This run uses the ASAP7 PDK with modified .lib files. The gates' delay, capacitance and power values were changed, so the results differ from those of the original ASAP7. The other PDK files (.lef, .gds, wire RC) are unchanged.

--- src/rtl/display_scan_ctrl_pkg.sv ---
// Purpose: shared constants and sizing helpers for the display scan controller.
// Latency: n/a (declarations only).
// Backpressure: n/a.
package display_scan_ctrl_pkg;

   localparam int NIBBLE_W       = 4;   // one hex digit per scan slot
   localparam int DEF_NUM_DIGITS = 4;
   localparam int DEF_PRESCALE   = 4;

   // Prescale counter width; PRESCALE of 1 still keeps a 1-bit counter so the
   // register never collapses to zero width.
   function automatic int cnt_width(input int prescale);
      return (prescale > 1) ? $clog2(prescale) : 1;
   endfunction

endpackage

--- src/rtl/display_scan_ctrl_if.sv ---
// Purpose: value-load handshake plus scan outputs of the display scanner.
// Latency: n/a (wiring only).
// Backpressure: in_rdy low while a value is already waiting for a frame boundary.
// Signals: in_val/in_rdy/in_data load handshake, blank_lz blanking enable,
//          digit_bin/digit_sel/digit_blank per-slot outputs, frame_done frame marker.
interface display_scan_ctrl_if #(
   parameter int NUM_DIGITS = display_scan_ctrl_pkg::DEF_NUM_DIGITS
);
   import display_scan_ctrl_pkg::*;

   logic                           in_val;
   logic                           in_rdy;
   logic [NIBBLE_W*NUM_DIGITS-1:0] in_data;
   logic                           blank_lz;
   logic [NIBBLE_W-1:0]            digit_bin;
   logic [NUM_DIGITS-1:0]          digit_sel;
   logic                           digit_blank;
   logic                           frame_done;

   // Producer / display-side view
   modport master (
      output in_val, in_data, blank_lz,
      input  in_rdy, digit_bin, digit_sel, digit_blank, frame_done
   );

   // Scanner view
   modport slave (
      input  in_val, in_data, blank_lz,
      output in_rdy, digit_bin, digit_sel, digit_blank, frame_done
   );

endinterface

--- src/rtl/display_scan_tick.sv ---
// Purpose: prescaler plus digit-index counter that paces the display scan.
// Latency: outputs are combinational from the counter registers (zero cycles).
// Backpressure: none; free-running once out of reset.
// Ports: i_clk, i_rst_n (sync, active-low); o_idx current digit, o_tick last
//        cycle of a digit slot, o_frame_done last cycle of the last digit slot.
module display_scan_tick #(
   parameter  int NUM_DIGITS = display_scan_ctrl_pkg::DEF_NUM_DIGITS,
   parameter  int PRESCALE   = display_scan_ctrl_pkg::DEF_PRESCALE,
   localparam int IDX_W      = $clog2(NUM_DIGITS)
) (
   input  logic             i_clk,
   input  logic             i_rst_n,
   output logic [IDX_W-1:0] o_idx,
   output logic             o_tick,
   output logic             o_frame_done
);
   import display_scan_ctrl_pkg::*;

   localparam int               CNT_W    = cnt_width(PRESCALE);
   localparam logic [CNT_W-1:0] CNT_LAST = CNT_W'(PRESCALE - 1);
   localparam logic [IDX_W-1:0] IDX_LAST = IDX_W'(NUM_DIGITS - 1);

   logic [CNT_W-1:0] r_cnt;
   logic [IDX_W-1:0] r_idx;
   logic             w_tick;

   // With PRESCALE=1 CNT_LAST is 0 and the counter never leaves 0, so tick is
   // permanently high and the index steps every cycle.
   assign w_tick = (r_cnt == CNT_LAST);

   always_ff @(posedge i_clk) begin
      if (!i_rst_n) begin
         r_cnt <= '0;
         r_idx <= '0;
      end else if (w_tick) begin
         r_cnt <= '0;
         // explicit wrap: NUM_DIGITS need not be a power of two
         r_idx <= (r_idx == IDX_LAST) ? '0 : r_idx + IDX_W'(1);
      end else begin
         r_cnt <= r_cnt + CNT_W'(1);
      end
   end

   assign o_idx        = r_idx;
   assign o_tick       = w_tick;
   // held low while in reset so the frame marker never fires on stale state
   assign o_frame_done = i_rst_n & w_tick & (r_idx == IDX_LAST);

endmodule

--- src/rtl/display_scan_ctrl.sv ---
// Purpose: time-multiplexed hex display scanner feeding a seven-segment decoder.
// Latency: accepted value shows at the first frame boundary after acceptance.
// Backpressure: in_rdy drops while one value waits; it reopens after the swap.
// Ports: i_clk, i_rst_n (sync, active-low); io_bus carries the load handshake,
//        blank_lz, and the per-slot digit_bin/digit_sel/digit_blank/frame_done.
module display_scan_ctrl #(
   parameter int NUM_DIGITS = display_scan_ctrl_pkg::DEF_NUM_DIGITS,
   parameter int PRESCALE   = display_scan_ctrl_pkg::DEF_PRESCALE
) (
   input  logic                i_clk,
   input  logic                i_rst_n,
   display_scan_ctrl_if.slave  io_bus
);
   import display_scan_ctrl_pkg::*;

   localparam int IDX_W  = $clog2(NUM_DIGITS);
   localparam int DATA_W = NIBBLE_W * NUM_DIGITS;

   logic [DATA_W-1:0] r_disp;        // value currently being scanned out
   logic [DATA_W-1:0] r_pend;        // shadow value waiting for a frame boundary
   logic              r_pend_valid;

   logic [IDX_W-1:0]  w_idx;
   logic              w_tick;
   logic              w_frame_done;
   logic              w_in_rdy;
   logic              w_xfer;
   logic [DATA_W-1:0] w_disp_hi;     // disp shifted so the selected digit is nibble 0

   display_scan_tick #(
      .NUM_DIGITS (NUM_DIGITS),
      .PRESCALE   (PRESCALE)
   ) u_tick (
      .i_clk        (i_clk),
      .i_rst_n      (i_rst_n),
      .o_idx        (w_idx),
      .o_tick       (w_tick),
      .o_frame_done (w_frame_done)
   );

   assign w_in_rdy = i_rst_n & ~r_pend_valid;
   assign w_xfer   = io_bus.in_val & w_in_rdy;

   // A transfer can only happen with r_pend_valid clear, so it never competes
   // with a swap; a value accepted on a frame_done edge lands in pend and waits
   // for the next boundary.
   always_ff @(posedge i_clk) begin
      if (!i_rst_n) begin
         r_disp       <= '0;
         r_pend       <= '0;
         r_pend_valid <= 1'b0;
      end else begin
         if (w_frame_done && r_pend_valid) begin
            r_disp       <= r_pend;
            r_pend_valid <= 1'b0;
         end
         if (w_xfer) begin
            r_pend       <= io_bus.in_data;
            r_pend_valid <= 1'b1;
         end
      end
   end

   assign w_disp_hi = r_disp >> (w_idx * NIBBLE_W);

   assign io_bus.in_rdy      = w_in_rdy;
   assign io_bus.frame_done  = w_frame_done;
   assign io_bus.digit_bin   = w_disp_hi[NIBBLE_W-1:0];
   assign io_bus.digit_sel   = NUM_DIGITS'(1) << w_idx;
   // After the shift only digits idx..NUM_DIGITS-1 remain, so a zero result
   // means every digit from here upward is zero. Digit 0 always shows.
   assign io_bus.digit_blank = io_bus.blank_lz & (w_idx != '0) & (w_disp_hi == '0);

   // The frame boundary is by construction the last slot tick.
   a_frame_on_tick : assert property (@(posedge i_clk) disable iff (!i_rst_n)
                                      w_frame_done |-> w_tick);

endmodule

--- src/flat_wrapper.sv ---
// flat-port wrapper written by rule: the top's interface ports become plain ports
module display_scan_ctrl_flat import display_scan_ctrl_pkg::*;
#(
   parameter int NUM_DIGITS = display_scan_ctrl_pkg::DEF_NUM_DIGITS,
   parameter int PRESCALE   = display_scan_ctrl_pkg::DEF_PRESCALE
)
  (i_clk, i_rst_n, io_bus_in_val, io_bus_in_data, io_bus_blank_lz, io_bus_in_rdy, io_bus_digit_bin, io_bus_digit_sel, io_bus_digit_blank, io_bus_frame_done);
  display_scan_ctrl_if #(.NUM_DIGITS(NUM_DIGITS)) io_bus_i ();
  input  logic i_clk;
  input  logic i_rst_n;
  input wire logic [$bits(io_bus_i.in_val)-1:0] io_bus_in_val;
  input wire logic [$bits(io_bus_i.in_data)-1:0] io_bus_in_data;
  input wire logic [$bits(io_bus_i.blank_lz)-1:0] io_bus_blank_lz;
  output wire logic [$bits(io_bus_i.in_rdy)-1:0] io_bus_in_rdy;
  output wire logic [$bits(io_bus_i.digit_bin)-1:0] io_bus_digit_bin;
  output wire logic [$bits(io_bus_i.digit_sel)-1:0] io_bus_digit_sel;
  output wire logic [$bits(io_bus_i.digit_blank)-1:0] io_bus_digit_blank;
  output wire logic [$bits(io_bus_i.frame_done)-1:0] io_bus_frame_done;
  assign io_bus_i.in_val = io_bus_in_val;
  assign io_bus_i.in_data = io_bus_in_data;
  assign io_bus_i.blank_lz = io_bus_blank_lz;
  assign io_bus_in_rdy = io_bus_i.in_rdy;
  assign io_bus_digit_bin = io_bus_i.digit_bin;
  assign io_bus_digit_sel = io_bus_i.digit_sel;
  assign io_bus_digit_blank = io_bus_i.digit_blank;
  assign io_bus_frame_done = io_bus_i.frame_done;
  display_scan_ctrl #(.NUM_DIGITS(NUM_DIGITS), .PRESCALE(PRESCALE)) u_core (.i_clk(i_clk), .i_rst_n(i_rst_n), .io_bus(io_bus_i));
endmodule
--- config.mk ---
export PLATFORM = asap7
export DESIGN_NAME = display_scan_ctrl_flat
export DESIGN_NICKNAME = d
export VERILOG_FILES = /design/src/rtl/display_scan_ctrl_pkg.sv /design/src/rtl/display_scan_ctrl_if.sv /design/src/rtl/display_scan_tick.sv /design/src/rtl/display_scan_ctrl.sv /design/src/flat_wrapper.sv
export SDC_FILE = /design/constraint.sdc
export NUM_CORES = 1
export LEC_CHECK = 0
export ABC_AREA = 1
export ABC_CLOCK_PERIOD_IN_PS = 140
export BC_NLDM_LIB_FILES = /design/modified/asap7sc7p5t_AO_RVT_FF_nldm_211120.lib /design/modified/asap7sc7p5t_INVBUF_RVT_FF_nldm_220122.lib /design/modified/asap7sc7p5t_OA_RVT_FF_nldm_211120.lib /design/modified/asap7sc7p5t_SIMPLE_RVT_FF_nldm_211120.lib /design/modified/asap7sc7p5t_SEQ_RVT_FF_nldm_220123.lib
export BUFFER_PORTS_ARGS = -buffer_cell BUFx4_ASAP7_75t_R
export CORE_ASPECT_RATIO = 0.7
export CORE_MARGIN = 1.2
export CORE_UTILIZATION = 30
export CORNER = BC
export CTS_BUF_LIST = BUFx2_ASAP7_75t_R BUFx4_ASAP7_75t_R BUFx8_ASAP7_75t_R
export CTS_CLUSTER_SIZE = 16
export DETAILED_ROUTE_END_ITERATION = 10
export GPL_TIMING_DRIVEN = 0
export PLACE_DENSITY = 0.52
export SYNTH_ARGS = -nofsm -noshare
export SYNTH_HDL_FRONTEND = slang
export SYNTH_SLANG_ARGS = --single-unit
--- constraint.sdc ---
# times in ps, capacitances in fF
create_clock -name i_clk -period 140 [get_ports i_clk]
set_clock_uncertainty 15 [all_clocks]
set_input_delay 7 -clock i_clk [delete_from_list [all_inputs] [get_ports i_clk]]
set_output_delay 7 -clock i_clk [all_outputs]
set_load 3 [all_outputs]
--- asap7_excerpts/config.mk ---
# Excerpt of asap7/config.mk
# A value set with ?= is a default, which the design's own settings replace.
export DONT_USE_CELLS          = *x1p*_ASAP7* *xp*_ASAP7*
export DONT_USE_CELLS          += SDF* ICG*
export IO_PLACER_H             ?= M4
export IO_PLACER_V             ?= M5
export MIN_ROUTING_LAYER       ?= M2
export MIN_CLK_ROUTING_LAYER   ?= M4
export MAX_ROUTING_LAYER       ?= M7
--- asap7_excerpts/tech.lef ---
# Excerpt of asap7/lef/asap7_tech_1x_201209.lef
LAYER M1
  TYPE ROUTING ;
  DIRECTION VERTICAL ;
  PITCH 0.036 ;
  WIDTH 0.018 ;
END M1
LAYER M2
  TYPE ROUTING ;
  DIRECTION HORIZONTAL ;
  WIDTH 0.018 ;
  PITCH 0.045 0.036 ;
END M2
LAYER M3
  TYPE ROUTING ;
  DIRECTION VERTICAL ;
  PITCH 0.036 ;
  WIDTH 0.018 ;
END M3
LAYER M4
  TYPE ROUTING ;
  DIRECTION HORIZONTAL ;
  PITCH 0.048 ;
  WIDTH 0.024 ;
END M4
LAYER M5
  TYPE ROUTING ;
  DIRECTION VERTICAL ;
  PITCH 0.048 ;
  WIDTH 0.024 ;
END M5
LAYER M6
  TYPE ROUTING ;
  DIRECTION HORIZONTAL ;
  PITCH 0.064 ;
  WIDTH 0.032 ;
END M6
LAYER M7
  TYPE ROUTING ;
  DIRECTION VERTICAL ;
  PITCH 0.064 ;
  WIDTH 0.032 ;
  TYPE ROUTING ;
  DIRECTION VERTICAL ;
END M7
# Excerpt of asap7/lef/asap7sc7p5t_28_R_1x_220121a.lef
SITE asap7sc7p5t
  CLASS CORE ;
  SIZE 0.054 BY 0.270 ;
END asap7sc7p5t
--- asap7_excerpts/setRC.tcl ---
# Excerpt of asap7/setRC.tcl
# kohm/um and fF/um, for estimates until the routed wires are extracted.
set_layer_rc -layer M2 -resistance 4.62311E-02 -capacitance 1.84542E-01
set_layer_rc -layer M3 -resistance 3.63251E-02 -capacitance 1.53955E-01
set_layer_rc -layer M4 -resistance 2.03083E-02 -capacitance 1.89434E-01
set_layer_rc -layer M5 -resistance 1.93005E-02 -capacitance 1.71593E-01
set_layer_rc -layer M6 -resistance 1.18619E-02 -capacitance 1.76146E-01
set_layer_rc -layer M7 -resistance 1.25311E-02 -capacitance 1.47030E-01
set_wire_rc -signal -resistance 3.23151E-02 -capacitance 1.73323E-01
set_wire_rc -clock -resistance 5.13971E-02 -capacitance 1.44549E-01
--- asap7_excerpts/modified/cells.lib ---
/* Modified .lib (not the original ASAP7 values) */
/* Excerpt of the modified library that the flow read. Cells: for some kinds of gate, the type with
   the most total area after synthesis (run 1). Some cells of the worst setup path after synthesis
   (run 1) are included. Some of that path's arcs have their delay table, with only the index points
   near the path's slews and loads. Where several tables fit an arc's edges, the slowest sets its
   delay; tables that set no delay on this path are left out. The other tables are samples, cut to
   their first index points. Units and nominal conditions, the same in each file, are given once.
   Other cells, attributes and tables are omitted. */
/* /design/modified/asap7sc7p5t_AO_RVT_FF_nldm_211120.lib (modified) */
library (asap7sc7p5t_AO_RVT_FF_nldm_211120) {
  delay_model : table_lookup;
  capacitive_load_unit (1,ff);
  leakage_power_unit : "1pW";
  time_unit : "1ps";
  voltage_unit : "1V";
  nom_voltage : 0.77;
  lu_table_template (delay_template_7x7_x1) {
    variable_1 : input_net_transition;
    variable_2 : total_output_net_capacitance;
  }
  power_lut_template (power_template_7x7_x1) {
    variable_1 : input_transition_time;
    variable_2 : total_output_net_capacitance;
  }
  cell (AOI21x1_ASAP7_75t_R) {
    area : 0.11664;
    leakage_power () {
      value : 37.9725;
    }
    pin (Y) {
      direction : output;
      function : "(!A1 * !B) + (!A2 * !B)";
      max_capacitance : 23.04;
      timing () {
        related_pin : "B";
        timing_sense : negative_unate;
        timing_type : combinational;
        when : "(A1 * !A2)";
        cell_rise (delay_template_7x7_x1) {
          index_1 ("5, 10, 20");
          index_2 ("0.36, 0.72");
          values ( \
            "4.80504, 5.5292", \
            "5.87652, 6.60255", \
            "7.38534, 8.35434" \
          );
        }
      }
      internal_power () {
        related_pin : "B";
        when : "(!A1 * !A2)";
        rise_power (power_template_7x7_x1) {
          index_1 ("5, 10");
          index_2 ("0.36, 0.72");
          values ( \
            "0.237104, 0.240595", \
            "0.233114, 0.235051" \
          );
        }
      }
    }
    pin (A1) {
      direction : input;
      capacitance : 1.73571;
    }
    pin (A2) {
      direction : input;
      capacitance : 1.52568;
    }
    pin (B) {
      direction : input;
      capacitance : 1.73827;
    }
  }
}
/* /design/modified/asap7sc7p5t_INVBUF_RVT_FF_nldm_220122.lib (modified) */
library (asap7sc7p5t_INVBUF_RVT_FF_nldm_211120) {
  lu_table_template (delay_template_7x7_x1) {
    variable_1 : input_net_transition;
    variable_2 : total_output_net_capacitance;
  }
  cell (BUFx4f_ASAP7_75t_R) {
    area : 0.11664;
    pin (Y) {
      direction : output;
      function : "A";
      max_capacitance : 184.32;
      timing () {
        related_pin : "A";
        timing_sense : positive_unate;
        timing_type : combinational;
        cell_rise (delay_template_7x7_x1) {
          index_1 ("5, 10, 20");
          index_2 ("2.88, 5.76, 11.52, 23.04");
          values ( \
            "10.738, 12.7675, 16.321, 23.1247", \
            "12.0719, 14.0688, 17.6484, 24.448", \
            "14.3667, 16.3691, 19.9329, 26.7085" \
          );
        }
      }
    }
    pin (A) {
      direction : input;
      capacitance : 1.28614;
    }
  }
  cell (BUFx6f_ASAP7_75t_R) {
    area : 0.1458;
    leakage_power () {
      value : 130.465;
    }
    pin (Y) {
      direction : output;
      function : "A";
      max_capacitance : 184.32;
    }
    pin (A) {
      direction : input;
      capacitance : 1.57313;
    }
  }
  cell (INVx1_ASAP7_75t_R) {
    area : 0.04374;
    leakage_power () {
      value : 14.6773;
    }
    pin (Y) {
      direction : output;
      function : "!A";
      max_capacitance : 46.08;
      timing () {
        related_pin : "A";
        timing_sense : negative_unate;
        timing_type : combinational;
        cell_rise (delay_template_7x7_x1) {
          index_1 ("20, 40, 80");
          index_2 ("1.44, 2.88, 5.76, 11.52");
          values ( \
            "11.5546, 16.0743, 23.6779, 38.7117", \
            "15.3862, 21.4407, 30.6086, 45.8807", \
            "20.7902, 28.861, 41.2033, 59.6935" \
          );
        }
      }
    }
    pin (A) {
      direction : input;
      capacitance : 0.96404;
    }
  }
}
/* /design/modified/asap7sc7p5t_OA_RVT_FF_nldm_211120.lib (modified) */
library (asap7sc7p5t_OA_RVT_FF_nldm_211120) {
  lu_table_template (delay_template_7x7_x1) {
    variable_1 : input_net_transition;
    variable_2 : total_output_net_capacitance;
  }
  cell (OAI21x1_ASAP7_75t_R) {
    area : 0.11664;
    leakage_power () {
      value : 46.703;
    }
    pin (Y) {
      direction : output;
      function : "(!A1 * !A2) + (!B)";
      max_capacitance : 46.08;
      timing () {
        related_pin : "A2";
        timing_sense : negative_unate;
        timing_type : combinational;
        cell_fall (delay_template_7x7_x1) {
          index_1 ("5, 10, 20");
          index_2 ("1.44, 2.88");
          values ( \
            "7.32028, 10.1143", \
            "8.27796, 11.0868", \
            "9.74803, 12.8315" \
          );
        }
      }
    }
    pin (A1) {
      direction : input;
      capacitance : 1.27639;
    }
    pin (A2) {
      direction : input;
      capacitance : 1.11129;
    }
    pin (B) {
      direction : input;
      capacitance : 1.42026;
    }
  }
}
/* /design/modified/asap7sc7p5t_SIMPLE_RVT_FF_nldm_211120.lib (modified) */
library (asap7sc7p5t_SIMPLE_RVT_FF_nldm_250407) {
  lu_table_template (delay_template_7x7) {
    variable_1 : input_net_transition;
    variable_2 : total_output_net_capacitance;
  }
  power_lut_template (power_template_7x7) {
    variable_1 : input_transition_time;
    variable_2 : total_output_net_capacitance;
  }
  cell (AND2x2_ASAP7_75t_R) {
    area : 0.08748;
    cell_leakage_power : 70.3699;
    leakage_power () {
      value : 70.3699;
    }
    pin (Y) {
      direction : output;
      function : "(A * B)";
      max_capacitance : 92.16;
      timing () {
        related_pin : "A";
        timing_sense : positive_unate;
        timing_type : combinational;
        cell_rise (delay_template_7x7) {
          index_1 ("5, 10, 20");
          index_2 ("1.44, 2.88");
          values ( \
            "16.5656, 19.4021", \
            "17.6713, 20.5051", \
            "19.6446, 22.4934" \
          );
        }
      }
    }
    pin (A) {
      direction : input;
      capacitance : 0.542906;
    }
    pin (B) {
      direction : input;
      capacitance : 0.553931;
    }
  }
  cell (NAND2x1_ASAP7_75t_R) {
    area : 0.08748;
    cell_leakage_power : 35.0509;
    leakage_power () {
      value : 35.0509;
    }
    pin (Y) {
      direction : output;
      function : "(!A) + (!B)";
      max_capacitance : 46.08;
    }
    pin (A) {
      direction : input;
      capacitance : 1.38109;
    }
    pin (B) {
      direction : input;
      capacitance : 1.3831;
    }
  }
  cell (NAND2x2_ASAP7_75t_R) {
    area : 0.1458;
    pin (Y) {
      direction : output;
      function : "(!A) + (!B)";
      max_capacitance : 92.16;
      timing () {
        related_pin : "B";
        timing_sense : negative_unate;
        timing_type : combinational;
        cell_rise (delay_template_7x7) {
          index_1 ("5, 10, 20");
          index_2 ("5.76, 11.52");
          values ( \
            "7.70852, 12.504", \
            "8.71193, 13.5394", \
            "10.7992, 15.6426" \
          );
        }
      }
    }
    pin (A) {
      direction : input;
      capacitance : 2.68684;
    }
    pin (B) {
      direction : input;
      capacitance : 2.84385;
    }
  }
  cell (NOR2x1_ASAP7_75t_R) {
    area : 0.08748;
    cell_leakage_power : 33.4872;
    leakage_power () {
      value : 33.4872;
    }
    pin (Y) {
      direction : output;
      function : "(!A * !B)";
      max_capacitance : 46.08;
      internal_power () {
        related_pin : "B";
        rise_power (power_template_7x7) {
          index_1 ("5, 10");
          index_2 ("0.72, 1.44, 2.88");
          values ( \
            "0.384633, 0.393522, 0.400671", \
            "0.37475, 0.382122, 0.391836" \
          );
        }
      }
    }
    pin (A) {
      direction : input;
      capacitance : 1.20928;
    }
    pin (B) {
      direction : input;
      capacitance : 1.22565;
    }
  }
  cell (NOR2x2_ASAP7_75t_R) {
    area : 0.1458;
    pin (Y) {
      direction : output;
      function : "(!A * !B)";
      max_capacitance : 92.16;
      timing () {
        related_pin : "A";
        timing_sense : negative_unate;
        timing_type : combinational;
        cell_fall (delay_template_7x7) {
          index_1 ("20, 40");
          index_2 ("5.76, 11.52, 23.04");
          values ( \
            "10.8083, 15.1971, 23.8385", \
            "13.9694, 19.194, 27.9787" \
          );
        }
      }
    }
    pin (A) {
      direction : input;
      capacitance : 2.34022;
    }
    pin (B) {
      direction : input;
      capacitance : 2.4715;
    }
  }
}
/* /design/modified/asap7sc7p5t_SEQ_RVT_FF_nldm_220123.lib (modified) */
library (asap7sc7p5t_SEQ_RVT_FF_nldm_220123) {
  lu_table_template (delay_template_7x7) {
    variable_1 : input_net_transition;
    variable_2 : total_output_net_capacitance;
  }
  power_lut_template (passive_power_template_7x1) {
    variable_1 : input_transition_time;
  }
  cell (DFFHQNx1_ASAP7_75t_R) {
    area : 0.2916;
    leakage_power () {
      value : 66.3071;
    }
    pin (QN) {
      direction : output;
      function : "IQN";
      max_capacitance : 46.08;
      timing () {
        related_pin : "CLK";
        timing_sense : non_unate;
        timing_type : rising_edge;
        cell_fall (delay_template_7x7) {
          index_1 ("5, 10");
          index_2 ("2.88, 5.76, 11.52");
          values ( \
            "29.5115, 35.8021, 46.2942", \
            "30.5974, 36.8873, 47.369" \
          );
        }
      }
    }
    pin (CLK) {
      direction : input;
      capacitance : 0.595091;
      internal_power () {
        when : "(!D * !QN)";
        fall_power (passive_power_template_7x1) {
          index_1 ("5, 10");
          values ( \
            "0.598549, 0.593718" \
          );
        }
      }
    }
    pin (D) {
      direction : input;
      capacitance : 0.708339;
    }
    ff (IQN,IQNN) {
      clocked_on : "CLK";
      next_state : "!D";
    }
  }
}
The following results are with the modified .lib, not the original.
; ---- Word level (Yosys, flattened, before mapping)
; Index checks and enable logic that the tools add are counted.
[totals]
inputBits = 20
ff_bits = 37
wordCells = 27
out_inout_bits = 11
[classes]
n_mux = 3
n_addsub = 2
shift = 2
n_reduce_logical = 5
bitwise_logic = 8
n_eq_ne = 2
[ops]
columns = cell, count
row1 = $logic_not 16->1, 1
row2 = $shr 16x4->16, 1
row3 = $and 1x1->1, 6
row4 = $add 2x1->2 const B, 2
row5 = $eq 2x2->1 const B, 2
row6 = $reduce_bool 2->1, 2
row7 = $shl 1x2->4 const A, 1
row8 = $mux 1, 2
row9 = $mux 2, 1
row10 = $not 1->1, 2
row11 = $reduce_or 2->1, 1
row12 = $logic_and 1x1->1, 1

; ---- Depth between registers and ports, before layout
; Gate-level depths: netlist (run 1).
[logic_depth]
depth_word = 6
depth_mapped = 7
mapped_depth_nobuf = 6

; ---- Hierarchy
; A second synthesis (run 1) with hierarchy kept.
[hier_totals]
cells_unflattened = 203
area_unflattened_um2 = 27.352
[by_module_without_submodules]
columns = module, instances, seq_area_each_um2, cells_each, area_per_inst_um2
row1 = display_scan_ctrl, 1, 9.623, 184, 24.494
row2 = display_scan_tick, 1, 1.166, 19, 2.858

; ---- Least setup slack after synthesis (run 1)
; No wires, ideal clock.
[synth_timing]
kind = register to register
from = register u_core.r_pend_valid
to = register u_core.r_pend[10]
period_less_slack_ps = 137.7
path_buffers = 1
required_ps = 114.1
slack_ps = 2.3
stages_incl_launch_ff = 7
setup_ps = 10.9
arrival_ps = 111.8
path_cell_list = DFFHQNx1 > INVx1 > NOR2x2 > NAND2x2 > BUFx4f > OAI21x1 > AOI21x1
[synth_via]
elab_chain_cells = 3
[synth_rtl]
columns = item, line
row1 = from (decl), display_scan_ctrl.sv:21  ; logic r_pend_valid;
row2 = from (signal assigned), display_scan_ctrl.sv:51  ; r_pend_valid <= 1'b0;
row3 = from (signal assigned), display_scan_ctrl.sv:55  ; r_pend_valid <= 1'b0;
row4 = from (signal assigned), display_scan_ctrl.sv:59  ; r_pend_valid <= 1'b1;
row5 = $not 1->1, display_scan_ctrl.sv:41  ; assign w_in_rdy = i_rst_n & ~r_pend_valid;
row6 = $and 1x1->1, display_scan_ctrl.sv:41
row7 = net io_bus_in_rdy, flat_wrapper.sv:14  ; output wire logic [$bits(io_bus_i.in_rdy)-1:0] io_bus_in_rdy;
row8 = $and 1x1->1, display_scan_ctrl.sv:42  ; assign w_xfer = io_bus.in_val & w_in_rdy;
row9 = to (signal assigned), display_scan_ctrl.sv:58  ; r_pend <= io_bus.in_data;
row10 = to (decl), display_scan_ctrl.sv:20  ; logic [DATA_W-1:0] r_pend;
; The timed path passes the listed nets, and every way through them passes these cells.
; A chain may end at the register's enable or synchronous reset.

; ---- Worst setup path in the final report (run 1)
[layout_timing]
from = register u_core.u_tick.r_idx[0] (netlist: u_core.u_tick.o_idx[0])
to = output io_bus_digit_blank
[layout_via]
elab_chain_cells = 3
word_cells_on_any_way = 5
classes_between = 1 x shift / 2 x bitwise / 2 x reduce/logical
[layout_rtl]
columns = item, line
row1 = from (decl), display_scan_tick.sv:24  ; logic [IDX_W-1:0] r_idx;
row2 = from (signal assigned), display_scan_tick.sv:38  ; r_idx <= (r_idx == IDX_LAST) ? '0 : r_idx + IDX_W'(1);
row3 = $shr 16x4->16 or $reduce_bool 2->1 (tied branches), "display_scan_ctrl.sv:64, display_scan_ctrl.sv:72"
row4 = $logic_not 16->1 or $and 1x1->1 (tied branches), display_scan_ctrl.sv:72  ; assign io_bus.digit_blank = io_bus.blank_lz & (w_idx != '0) & (w_disp_hi == '0);
row5 = $and 1x1->1 (*), display_scan_ctrl.sv:72
row6 = to (decl), flat_wrapper.sv:17  ; output wire logic [$bits(io_bus_i.digit_blank)-1:0] io_bus_digit_blank;
; Every way passes the cells marked *; elsewhere a longest branch is shown, timed or not.

; ---- The excerpt's cells in the synthesized netlist (run 1)
[synth_cell_usage]
columns = lib_cell, count, total_area_um2
row1 = DFFHQNx1, 37, 10.789
row2 = NOR2x1, 53, 4.636
row3 = AOI21x1, 17, 1.983
row4 = OAI21x1, 16, 1.866
row5 = NAND2x1, 8, 0.700
row6 = INVx1, 15, 0.656
row7 = BUFx6f, 4, 0.583
row8 = NOR2x2, 3, 0.437
row9 = BUFx4f, 2, 0.233
row10 = NAND2x2, 1, 0.146
row11 = AND2x2, 1, 0.087
row12 = types not in the excerpt (11), 47, 4.943
row13 = all cells, 204, 27.060

; ---- Worst setup path after synthesis (run 1), arc by arc
; No wires, ideal clock.
[synth_launch]
kind = register to register
launch_clk_at_ps = 0.0
[synth_path_arcs]
columns = lib_cell, pins, edges, in_slew_ps, load_cap_fF, arc_delay_ps, t_out_ps
row1 = DFFHQNx1, CLK->QN, rise->fall, 0.0, 6.61, 36.3, 36.3
row2 = INVx1, A->Y, fall->rise, 29.9, 2.89, 18.8, 55.0
row3 = NOR2x2, A->Y, rise->fall, 24.0, 5.84, 11.5, 66.5
row4 = NAND2x2, B->Y, fall->rise, 14.0, 5.90, 9.7, 76.2
row5 = BUFx4f, A->Y, rise->rise, 13.9, 11.10, 18.3, 94.5
row6 = OAI21x1, A2->Y, rise->fall, 17.1, 1.73, 9.9, 104.4
row7 = AOI21x1, B->Y, fall->rise, 14.5, 0.71, 7.4, 111.8
[synth_capture]
arrival_ps = 111.8
required_ps = 114.1
slack_ps = 2.3

The following results are with the modified .lib, not the original.
==> results.md, run 1 <==
* Status: complete, but fails checks
* Failing checks: negative setup slack
* Total gr overflow at 0
* Ant. Diodes at 0
* Cell Rows at 28
* Root buf cell: BUFx4
* Final setup margin at -30.8 ps
* Area Overhead vs Synth at 46.2%
* Fin. max-slew vios at 0
* Crit path time final at 171 ps
* Count leader, synth: NOR2x1
* Fin cells at 375
* Placement Setup Slack at -15.1 ps
* Post-detailed-route wirelength per cell at between 1 and 1.5 um
* Worst-path clk slew at about 15 ps
* Area leader, netlist: DFFHQNx1
* Largest net degree at the start of global routing at 11
* Sequential share of the synthesized area at 0.399
* Syn Inst Count at just over 200
* Via count at slightly above 2k
* Syn_area_per_cell at about 0.13 um2
* Die Wd at ~14 um
* Die area at around 140 um2
* Die height at about 10 um
* CTS sink cnt at 37
* TritonCTS buffer count at 5
* DP HPWL at ~380 um
* # nets final at about 340
* Buffer levels on the longest clock path at 2
* Peak supply drop at 5.63 mV
* Vias in the first global route at 1894
* TNS Setup at -450 ps
* Synth unique cells at 22
* WP data required at ~120 ps
* Layout cell share with drive strength beyond 1 at 0.470
* Htree depth at 2
* Period utilization at 1.22
* IO Pins at 31
* Cell area after placement at roughly 32 um2
* Unrepaired setup endpoints after global routing: true
* Routability cong. at a little over 0.5
* Setup CP Type: flip-flop to primary output
* Main area contributors after synthesis: DFFHQNx1, NOR2x1, AOI21x1, OAI21x1, AO21x1
* Syn nets at 224
* Core region area at 85.3 um2
* ANT nets after route at 0
* WL final at around 540 um
* Slew headroom at 0.887
* CTS tree: done
* Primary FF master, synth: DFFHQNx1
* Leak at around 14 nW
* CP arrival at roughly 150 ps
* DRC at 0
* Critical path endpoint category: primary output
* YS warnings at 1
* Worst Tran Pin Value at between 30 and 40 ps
* Port-buffer cells at 30
* Vias per cell at around 5.4
* Min-Delay Path Class: input pin to flip-flop
* Hold Fails Final Rpt at 0
* First-pass GRT wire length at a little under 900 um
* Clock Latency Late Sink at between 30 and 40 ps
* Starting Density at 0.317
* Worst setup SP type: flip-flop
* Maxcap violations at 0
* Top cell type's share of synthesized area at 0.399
* F_max at around 5.9 GHz
* Flops & latches, synth at 37
* Placed insts at between 200 and 300
* Largest fanout on the critical path at 6
* Post-synth top cells: NOR2x1, DFFHQNx1, AO21x1, AOI21x1, OAI21x1
* GRT Util Overall at 0.0476
* Power density over the cells at between 20000 and 25000 nW/um2
* Total power at roughly 0.82 mW
* Setup-failing EPs final at 26
* Post-synth ARST share at 0
* Finished Cell Area at approximately 40 um2
* Mapped Area at around 27 um2
* 1st-pass router iterations at 2
* DR iter-0 viols at 11
==> logic make-up (layout without fill, tap and decap cells) <==
family | count (synthesis) | after routing | share of synthesized area
simple gates | 73 | 74 | 0.268
buf+inv | 29 | 143 | 0.0765
compound gates | 65 | 65 | 0.256
flops | 37 | 37 | 0.399
==> path summary, 6_finish.rpt <==
check | to | cells after the start | start | slack [ps]
max reg2reg | u_core.r_disp[2]$_SDFFE_PN0P_ | 11 | u_core.u_tick.o_idx[1]$_SDFFE_PN0P_ | -19
max | io_bus_digit_blank | 8 | u_core.u_tick.o_idx[0]$_SDFFE_PN0P_ | -31
min | u_core.r_disp[1]$_SDFFE_PN0P_ | 5 | i_rst_n | 0.2
min reg2reg | u_core.r_pend[6]$_SDFFE_PN0P_ | 1 | u_core.r_pend[6]$_SDFFE_PN0P_ | 12
==> power by group <==
group          internal, mW  switching (mW)
clock                 0.137           0.142
sequential            0.342          0.0167
combinational        0.0947          0.0875
==> metal layers <==
metal,GRT usage,routed length (um),up-vias,part of all wire
M1,-,-,887,-
M2,0.124,278,1077,0.51
M3,0.0748,218,59,0.40
M4,0.0205,35,14,0.064
M5,0.0156,12,0,0.022
M6,0,0,0,0
M7,0,0,-,0
==> cells in the final DEF (no fill, tap or decap) <==
master and n:
BUFx2 58, NOR2x1 51, DFFHQNx1 36, BUFx4 26, AO21x1 20, AOI21x1 17
BUFx6f 16, OAI21x1 16, BUFx3 15, INVx1 13, OA21x2 8, BUFx4f 8
NAND2x1 7, NOR2x2 6, NOR3x1 5, INVx2 4, NAND2x2 2, AO221x1 2
INVx6 1, INVx5 1, AO21x2 1, NAND3x2 1, NAND3x1 1, AND2x2 1
BUFx5 1, OAI22x1 1, DFFHQNx2 1
==> state kept, by name, indices dropped and copies added (netlist names) <==
register	count
u_core.u_tick.r_cnt	2
u_core.u_tick.o_idx	2
u_core.r_pend	16
u_core.r_disp	16
u_core.r_pend_valid	1
==> repair_timing <==
item / 4_1_cts / 5_1_grt
endpoints found under the setup margin: 13 / 27
endpoints found under the hold margin: 25 / 0
hold buffers: 54 / 0
setup buffers: 8 / 13
gates cloned: 0 / 3
pin swaps: 15 / 4
gates resized for setup: 26 / 14
==> per-stage QoR <==
| stage | hold WS, ps | util |
|---|---|---|
| 5_1_grt | 1.04 | 0.464 |
| 4_1_cts | 0.382 | 0.443 |
| 6_report | 0.227 | 0.464 |
| 2_1_floorplan | -3.78 | - |
| 3_3_place_gp | 11.5 | 0.372 |
| 3_5_place_dp | 11.6 | 0.372 |
==> worst max-delay path: stages, from the launching register on <==
cell	delay (ps)
DFFHQNx1	31
BUFx6f	17
BUFx6f	14
NOR2x1	6
NOR2x1	7
NOR3x1	9
NAND3x1	7
NOR2x1	7
BUFx4f	12
==> cell type report <==
class / instances / area [um2]
buffer: 10 / 1.27
clock buffer: 8 / 0.729
fill: 434 / 45.8
inverter: 19 / 1.02
multi-input combinational: 139 / 14.5
sequential: 37 / 10.8
tap: 56 / 1.63
timing repair buffer: 106 / 9.58
(Power assumes the default switching activity.)
==> inputs of run 2 (changes only) <==
Settings changed: ABC_CLOCK_PERIOD_IN_PS 140 to 150, PLACE_DENSITY 0.52 to 0.54.
Clock period 140 ps to 150 ps, I/O delays scaled along.
The following results are with the modified .lib, not the original.
==> results.md, run 2 (same netlist as run 1, synthesis figures left out) <==
* Setup CP Type: flip-flop to primary output
* Setup-failing EPs final at 5 (-81%)
* Ant. Diodes at 0 (unchanged)
* Unrepaired setup endpoints after global routing: true
* Fin. max-slew vios at 0 (unchanged)
* Cell mode on critical path: NOR2x1
* Leak at 12.1 nW (-11%)
* Slew headroom at 0.888 (about the same)
* F_max at just under 6 GHz
* Critical path endpoint category: primary output
* Period utilization at 1.13
* Worst Tran Pin Value at 36.0 ps (-0.252 ps)
* Largest net degree at the start of global routing at 11 (unchanged)
* CTS sink cnt at 37 (unchanged)
* DR iter-0 viols at 20 (+9)
* Buffer levels on the longest clock path at 2 (unchanged)
* Clock Latency Late Sink at 36 ps (about the same)
* CP bufs+invs at 3 (unchanged)
* Layout cell share with drive strength beyond 1 at 0.430 (-0.0402)
* Peak supply drop at 5.58 mV (-0.85%)
* First-pass GRT wire length at 882 um (+0.34%)
* Die Wd at 13.8 um (unchanged)
* Area Overhead vs Synth at 38.3%
* TritonCTS buffer count at 5 (unchanged)
* Commonest non-fill, non-tap cell in the layout: BUFx2
* Hold Fails Final Rpt at 0 (unchanged)
* Min-Delay Path Class: input pin to flip-flop
* # nets final at 320 (-5.3%)
* Core region area at 85.3 um2 (unchanged)
* Total gr overflow at 0 (unchanged)
* Worst setup SP type: flip-flop
* TNS Setup at -83.4 ps (+367 ps)
* DRC at 0 (unchanged)
* Die area at 142 um2 (unchanged)
* Final setup margin at -19.8 ps (+11.0 ps)
* Routability cong. at 0.513 (+1.4%)
* Power density over the cells at 20600 nW/um2 (-0.43%)
* CP max-delay cell: DFFHQNx1
* CP arrival at 147 ps (about the same)
* Largest fanout on the critical path at 7 (+1)
* Status: complete, but fails checks
* 1st-pass router iterations at 2 (unchanged)
* GRT Util Overall at 0.0472 (-0.000420)
* Commonest cells after routing, fill and taps aside: BUFx2, NOR2x1, DFFHQNx1, BUFx4, AO21x1
* DP HPWL at 382 um (+0.31%)
* CTS tree: done
* Cell Chain, Critical Path: BUFx6f, INVx5, NOR2x1, NOR2x1, NOR3x1, NAND3x1, NOR2x1, BUFx4f
* Failing checks: negative setup slack
* Via count at 1915 (-6.0%)
* Biggest registers after layout: u_core.r_disp x16, u_core.r_pend x16
* Root buf cell: BUFx4
* IO Pins at 31 (unchanged)
* Port-buffer cells at 30 (unchanged)
* Cell Rows at 28 (unchanged)
* Maxcap violations at 0 (unchanged)
* WP data required at 128 ps (+10 ps)
* Starting Density at 0.317 (unchanged)
* R2R Setup Slk at 8 ps (+27 ps)
* Htree depth at 2 (unchanged)
* Worst-path clk slew at 15 ps (about the same)
* Vias in the first global route at 1894 (unchanged)
* ANT nets after route at 0 (unchanged)
* CP top delay family: buffers and inverters
* Total power at 0.772 mW (-5.8%)
* Vias per cell at 5.38 (-0.97%)
* Hold WS at 1.30 ps (+1.08 ps)
* WL final at 505 um (-7.2%)
* Post-detailed-route wirelength per cell at 1.42 um (-2.2%)
* Final Util at 0.439 (-0.0251)
* Slowest cell delay on critical path at 30 ps (about the same)
* Die height at 10.3 um (unchanged)
* Placement Setup Slack at -3.74 ps (+11.4 ps)
* Crit path time final at 170 ps
-- run 2: timing repair --
action / 4_1_cts / 5_1_grt
endpoints found under the hold margin: 25 / 0
resized for setup: 14 / 7
pin swaps: 7 / 2
setup buffers: 4 / 1
gates cloned: 0 / 0
hold buffers: 54 / 0
endpoints found under the setup margin: 8 / 9
-- run 2: where the power goes --
| group | leakage, nW | internal, mW | total, mW | switching (mW) |
|---|---|---|---|---|
| clock | 0.288 | 0.144 | 0.271 | 0.128 |
| combinational | 9.09 | 0.0862 | 0.165 | 0.0791 |
| sequential | 2.68 | 0.320 | 0.336 | 0.0163 |
-- run 2: worst min-delay path, stage by stage --
cell and delay [ps]:
BUFx2 9, BUFx4 16, INVx2 14, AO21x1 10, NOR2x1 4
-- run 2: final timing paths --
check / from / endpoint / depth (start not counted)
worst max-delay path: u_core.u_tick.o_idx[0]$_SDFFE_PN0P_ / io_bus_digit_blank / 8
worst min-delay path: i_rst_n / u_core.r_disp[1]$_SDFFE_PN0P_ / 5
worst max register to register: u_core.u_tick.o_idx[1]$_SDFFE_PN0P_ / u_core.r_disp[13]$_SDFFE_PN0P_ / 7
worst min register to register: u_core.r_pend[6]$_SDFFE_PN0P_ / u_core.r_pend[6]$_SDFFE_PN0P_ / 1
-- run 2: cell type report --
cell class | instances | area [um2]
Sequential cell | 37 | 10.8
Tap cell | 56 | 1.63
Clock buffer | 7 | 0.758
Timing Repair Buffer | 89 | 7.67
Buffer | 10 | 1.24
Inverter | 19 | 0.991
Multi-Input combinational cell | 138 | 14.3
Fill cell | 430 | 47.9
-- run 2: through the flow --
| stage | instance area (um2) | cells |
|---|---|---|
| final | 37.4 | 356 |
| after global routing | 37.4 | 356 |
| after CTS | 37.2 | 355 |
| after detailed placement | 31.8 | 290 |
| after global placement | 31.8 | 290 |
| after floorplan | 27.1 | 204 |
-- run 2: per-layer routing --
metal,wire (um),share of wire,vias up,GRT usage
M1,-,-,849,-
M2,266,0.53,1001,0.125
M3,193,0.38,50,0.0731
M4,31,0.061,15,0.0197
M5,13,0.026,0,0.0144
M6,0,0,0,0
M7,0,0,-,0
==> inputs of run 3 (changes only) <==
Settings changed: CORE_UTILIZATION 30 to 53, PLACE_DENSITY 0.54 to 0.82.
The following results are with the modified .lib, not the original.
==> results.md, run 3 (same netlist as run 1, synthesis figures left out) <==
* Status: complete, but fails checks
* Failing checks: negative setup slack
* Cell Chain, Critical Path: BUFx6f, NAND2x2, NOR2x1, AO21x1, NOR2x1, NAND2x1, NOR2x1, BUFx6f
* Power density over the cells at 19200 nW/um2 (-7.1%)
* Placed insts at 276 (-4.8%)
* WP data required at 128 ps (about the same)
* Port-buffer cells at 30 (unchanged)
* R2R Setup Slk at 5 ps (-3 ps)
* Via count at 2094 (+9.3%)
* Post-detailed-route wirelength per cell at 1.57 um (+10%)
* Commonest cells after routing, fill and taps aside: BUFx2, NOR2x1, DFFHQNx1, BUFx4, AO21x1
* Die Wd at 10.9 um (-20%)
* Fin. max-slew vios at 0 (unchanged)
* Ant. Diodes at 0 (unchanged)
* Final Util at 0.785 (+0.346)
* Worst R2R Path Depth at 8 (+1)
* Setup-failing EPs final at 6 (+1)
* ANT nets after route at 0 (unchanged)
* DRC at 0 (unchanged)
* Slowest cell delay on critical path at 31 ps (about the same)
* Worst setup SP type: flip-flop
* Total gr overflow at 0 (unchanged)
* Hold Fails Final Rpt at 0 (unchanged)
* Biggest registers after layout: u_core.r_disp x16, u_core.r_pend x16
* Critical path endpoint category: primary output
* Maxcap violations at 0 (unchanged)
* IO Pins at 31 (unchanged)
* First-pass GRT wire length at 889 um (+0.79%)
* Root buf cell: BUFx2
* Routability cong. at 0.546 (+6.5%)
* CTS sink cnt at 37 (unchanged)
* Area Overhead vs Synth at 39.4%
* Cell Rows at 21 (-25%)
* Largest net degree at the start of global routing at 11 (unchanged)
* Fin cells at 352 (-1.1%)
* # nets final at 329 (+2.8%)
* CTS tree: done
* WL final at 551 um (+9.1%)
* DRT M2 WL at 223 um (-16%)
* CP max-delay cell: DFFHQNx1
* Slew headroom at 0.882 (-0.00538)
* 1st-pass router iterations at 2 (unchanged)
* DR iter-0 viols at 39 (+95%)
* F_max at 6.02 GHz (+2.3%)
* M4 wire len at 48 um (+55%)
* DP HPWL at 340 um (-11%)
* Min-Delay Path Class: input pin to flip-flop
* Period utilization at 1.11 (-0.0250)
* Worst Tran Pin Value at 37.7 ps (+1.72 ps)
* Setup CP Type: flip-flop to primary output
* Top Layer Used: M5
* Vias per cell at 5.95 (+11%)
* Crit path time final at 166 ps (-3.75 ps)
* TritonCTS buffer count at 5 (unchanged)
* Total power at 0.723 mW (-6.4%)
* Die height at 8.38 um (-19%)
* CP arrival at 144 ps (-4 ps)
* Layout cell share with drive strength beyond 1 at 0.445 (+0.0152)
* Largest fanout on the critical path at 6 (-1)
* Commonest non-fill, non-tap cell in the layout: BUFx2
* Die area at 91.7 um2 (-36%)
* Worst-path clk slew at 23 ps (+9 ps)
* Leak at 12.5 nW (+3.7%)
* Unrepaired setup endpoints after global routing: true
* Vias in the first global route at 1972 (+4.1%)
* Cell mode on critical path: NOR2x1
* Hold Path Depth at 5 (unchanged)
* Htree depth at 2 (unchanged)
* Core region area at 48.1 um2 (-44%)
* Clock Latency Late Sink at 34 ps (-2 ps)
* Final setup margin at -16.1 ps (+3.75 ps)
* Peak supply drop at 6.67 mV (+20%)
* Starting Density at 0.563 (+0.246)
* Buffer levels on the longest clock path at 2 (unchanged)
* M3 wire length at 262 um (+36%)
* GRT Util Overall at 0.0745 (+0.0273)
* Hold WS at 2.71 ps (+1.40 ps)
-- run 3: cell count changes in the layout (fill, tap and decap cells not counted) --
cell | previous run | this run
BUFx2 | 56 | 63
BUFx3 | 4 | 10
BUFx4 | 29 | 25
BUFx4f | 7 | 6
BUFx6f | 8 | 10
BUFx8 | 1 | 0
INVx4 | 0 | 1
INVx5 | 2 | 1
NOR2x1 | 52 | 53
-- run 3: path summary, 6_finish.rpt --
check,to,from
max,io_bus_digit_blank,u_core.u_tick.o_idx[0]$_SDFFE_PN0P_
max reg2reg,u_core.r_disp[14]$_SDFFE_PN0P_,u_core.u_tick.o_idx[1]$_SDFFE_PN0P_
min,u_core.r_disp[1]$_SDFFE_PN0P_,i_rst_n
min reg2reg,u_core.r_pend[13]$_SDFFE_PN0P_,u_core.r_pend[13]$_SDFFE_PN0P_
-- run 3: repair_timing --
action | in CTS | in global routing
setup buffers | 5 | 6
hold endpoints to repair | 25 | 0
endpoints found under the setup margin | 8 | 16
pin swaps | 3 | 3
hold buffers | 54 | 0
cloned | 1 | 2
resized for setup | 18 | 10
-- run 3: layout make-up --
| class | count | area, um2 |
|---|---|---|
| multi-input cells | 139 | 14.4 |
| fillers | 201 | 10.4 |
| repair buffers | 97 | 8.47 |
| flip-flops and latches | 37 | 10.8 |
| inverters | 19 | 0.977 |
| clock buffers | 8 | 0.583 |
| plain buffers | 10 | 1.24 |
| well taps | 42 | 1.22 |
-- run 3: stage by stage --
step                setup TNS [ps]  area, um2  worst slack (ps)
floorplan                        0       27.1              12.3
global placement             -4.25       31.3             -4.25
detailed placement           -3.67       31.3             -3.67
CTS                          -85.2       36.8             -17.7
global route                  -115       37.7             -23.8
finish                       -75.6       37.7             -16.1
-- run 3: per-layer routing --
metal	global-route usage	up-vias
M1	-	869
M2	0.171	1096
M3	0.143	114
M4	0.0270	15
M5	0.0227	0
M6	0	0
M7	0	-
-- run 3: where the power goes --
group	total (mW)	internal (mW)	switching, mW
sequential	0.333	0.317	0.0158
clock	0.217	0.0854	0.131
combinational	0.173	0.0897	0.0836
-- run 3: worst max-delay path, delay by kind of cell, from the launching register on --
family | cells | cell delay, ps
AND/OR/NAND/NOR | 5 | 35
buffers and inverters | 2 | 28
flip-flops | 1 | 31
AO/OA/AOI/OAI | 1 | 14
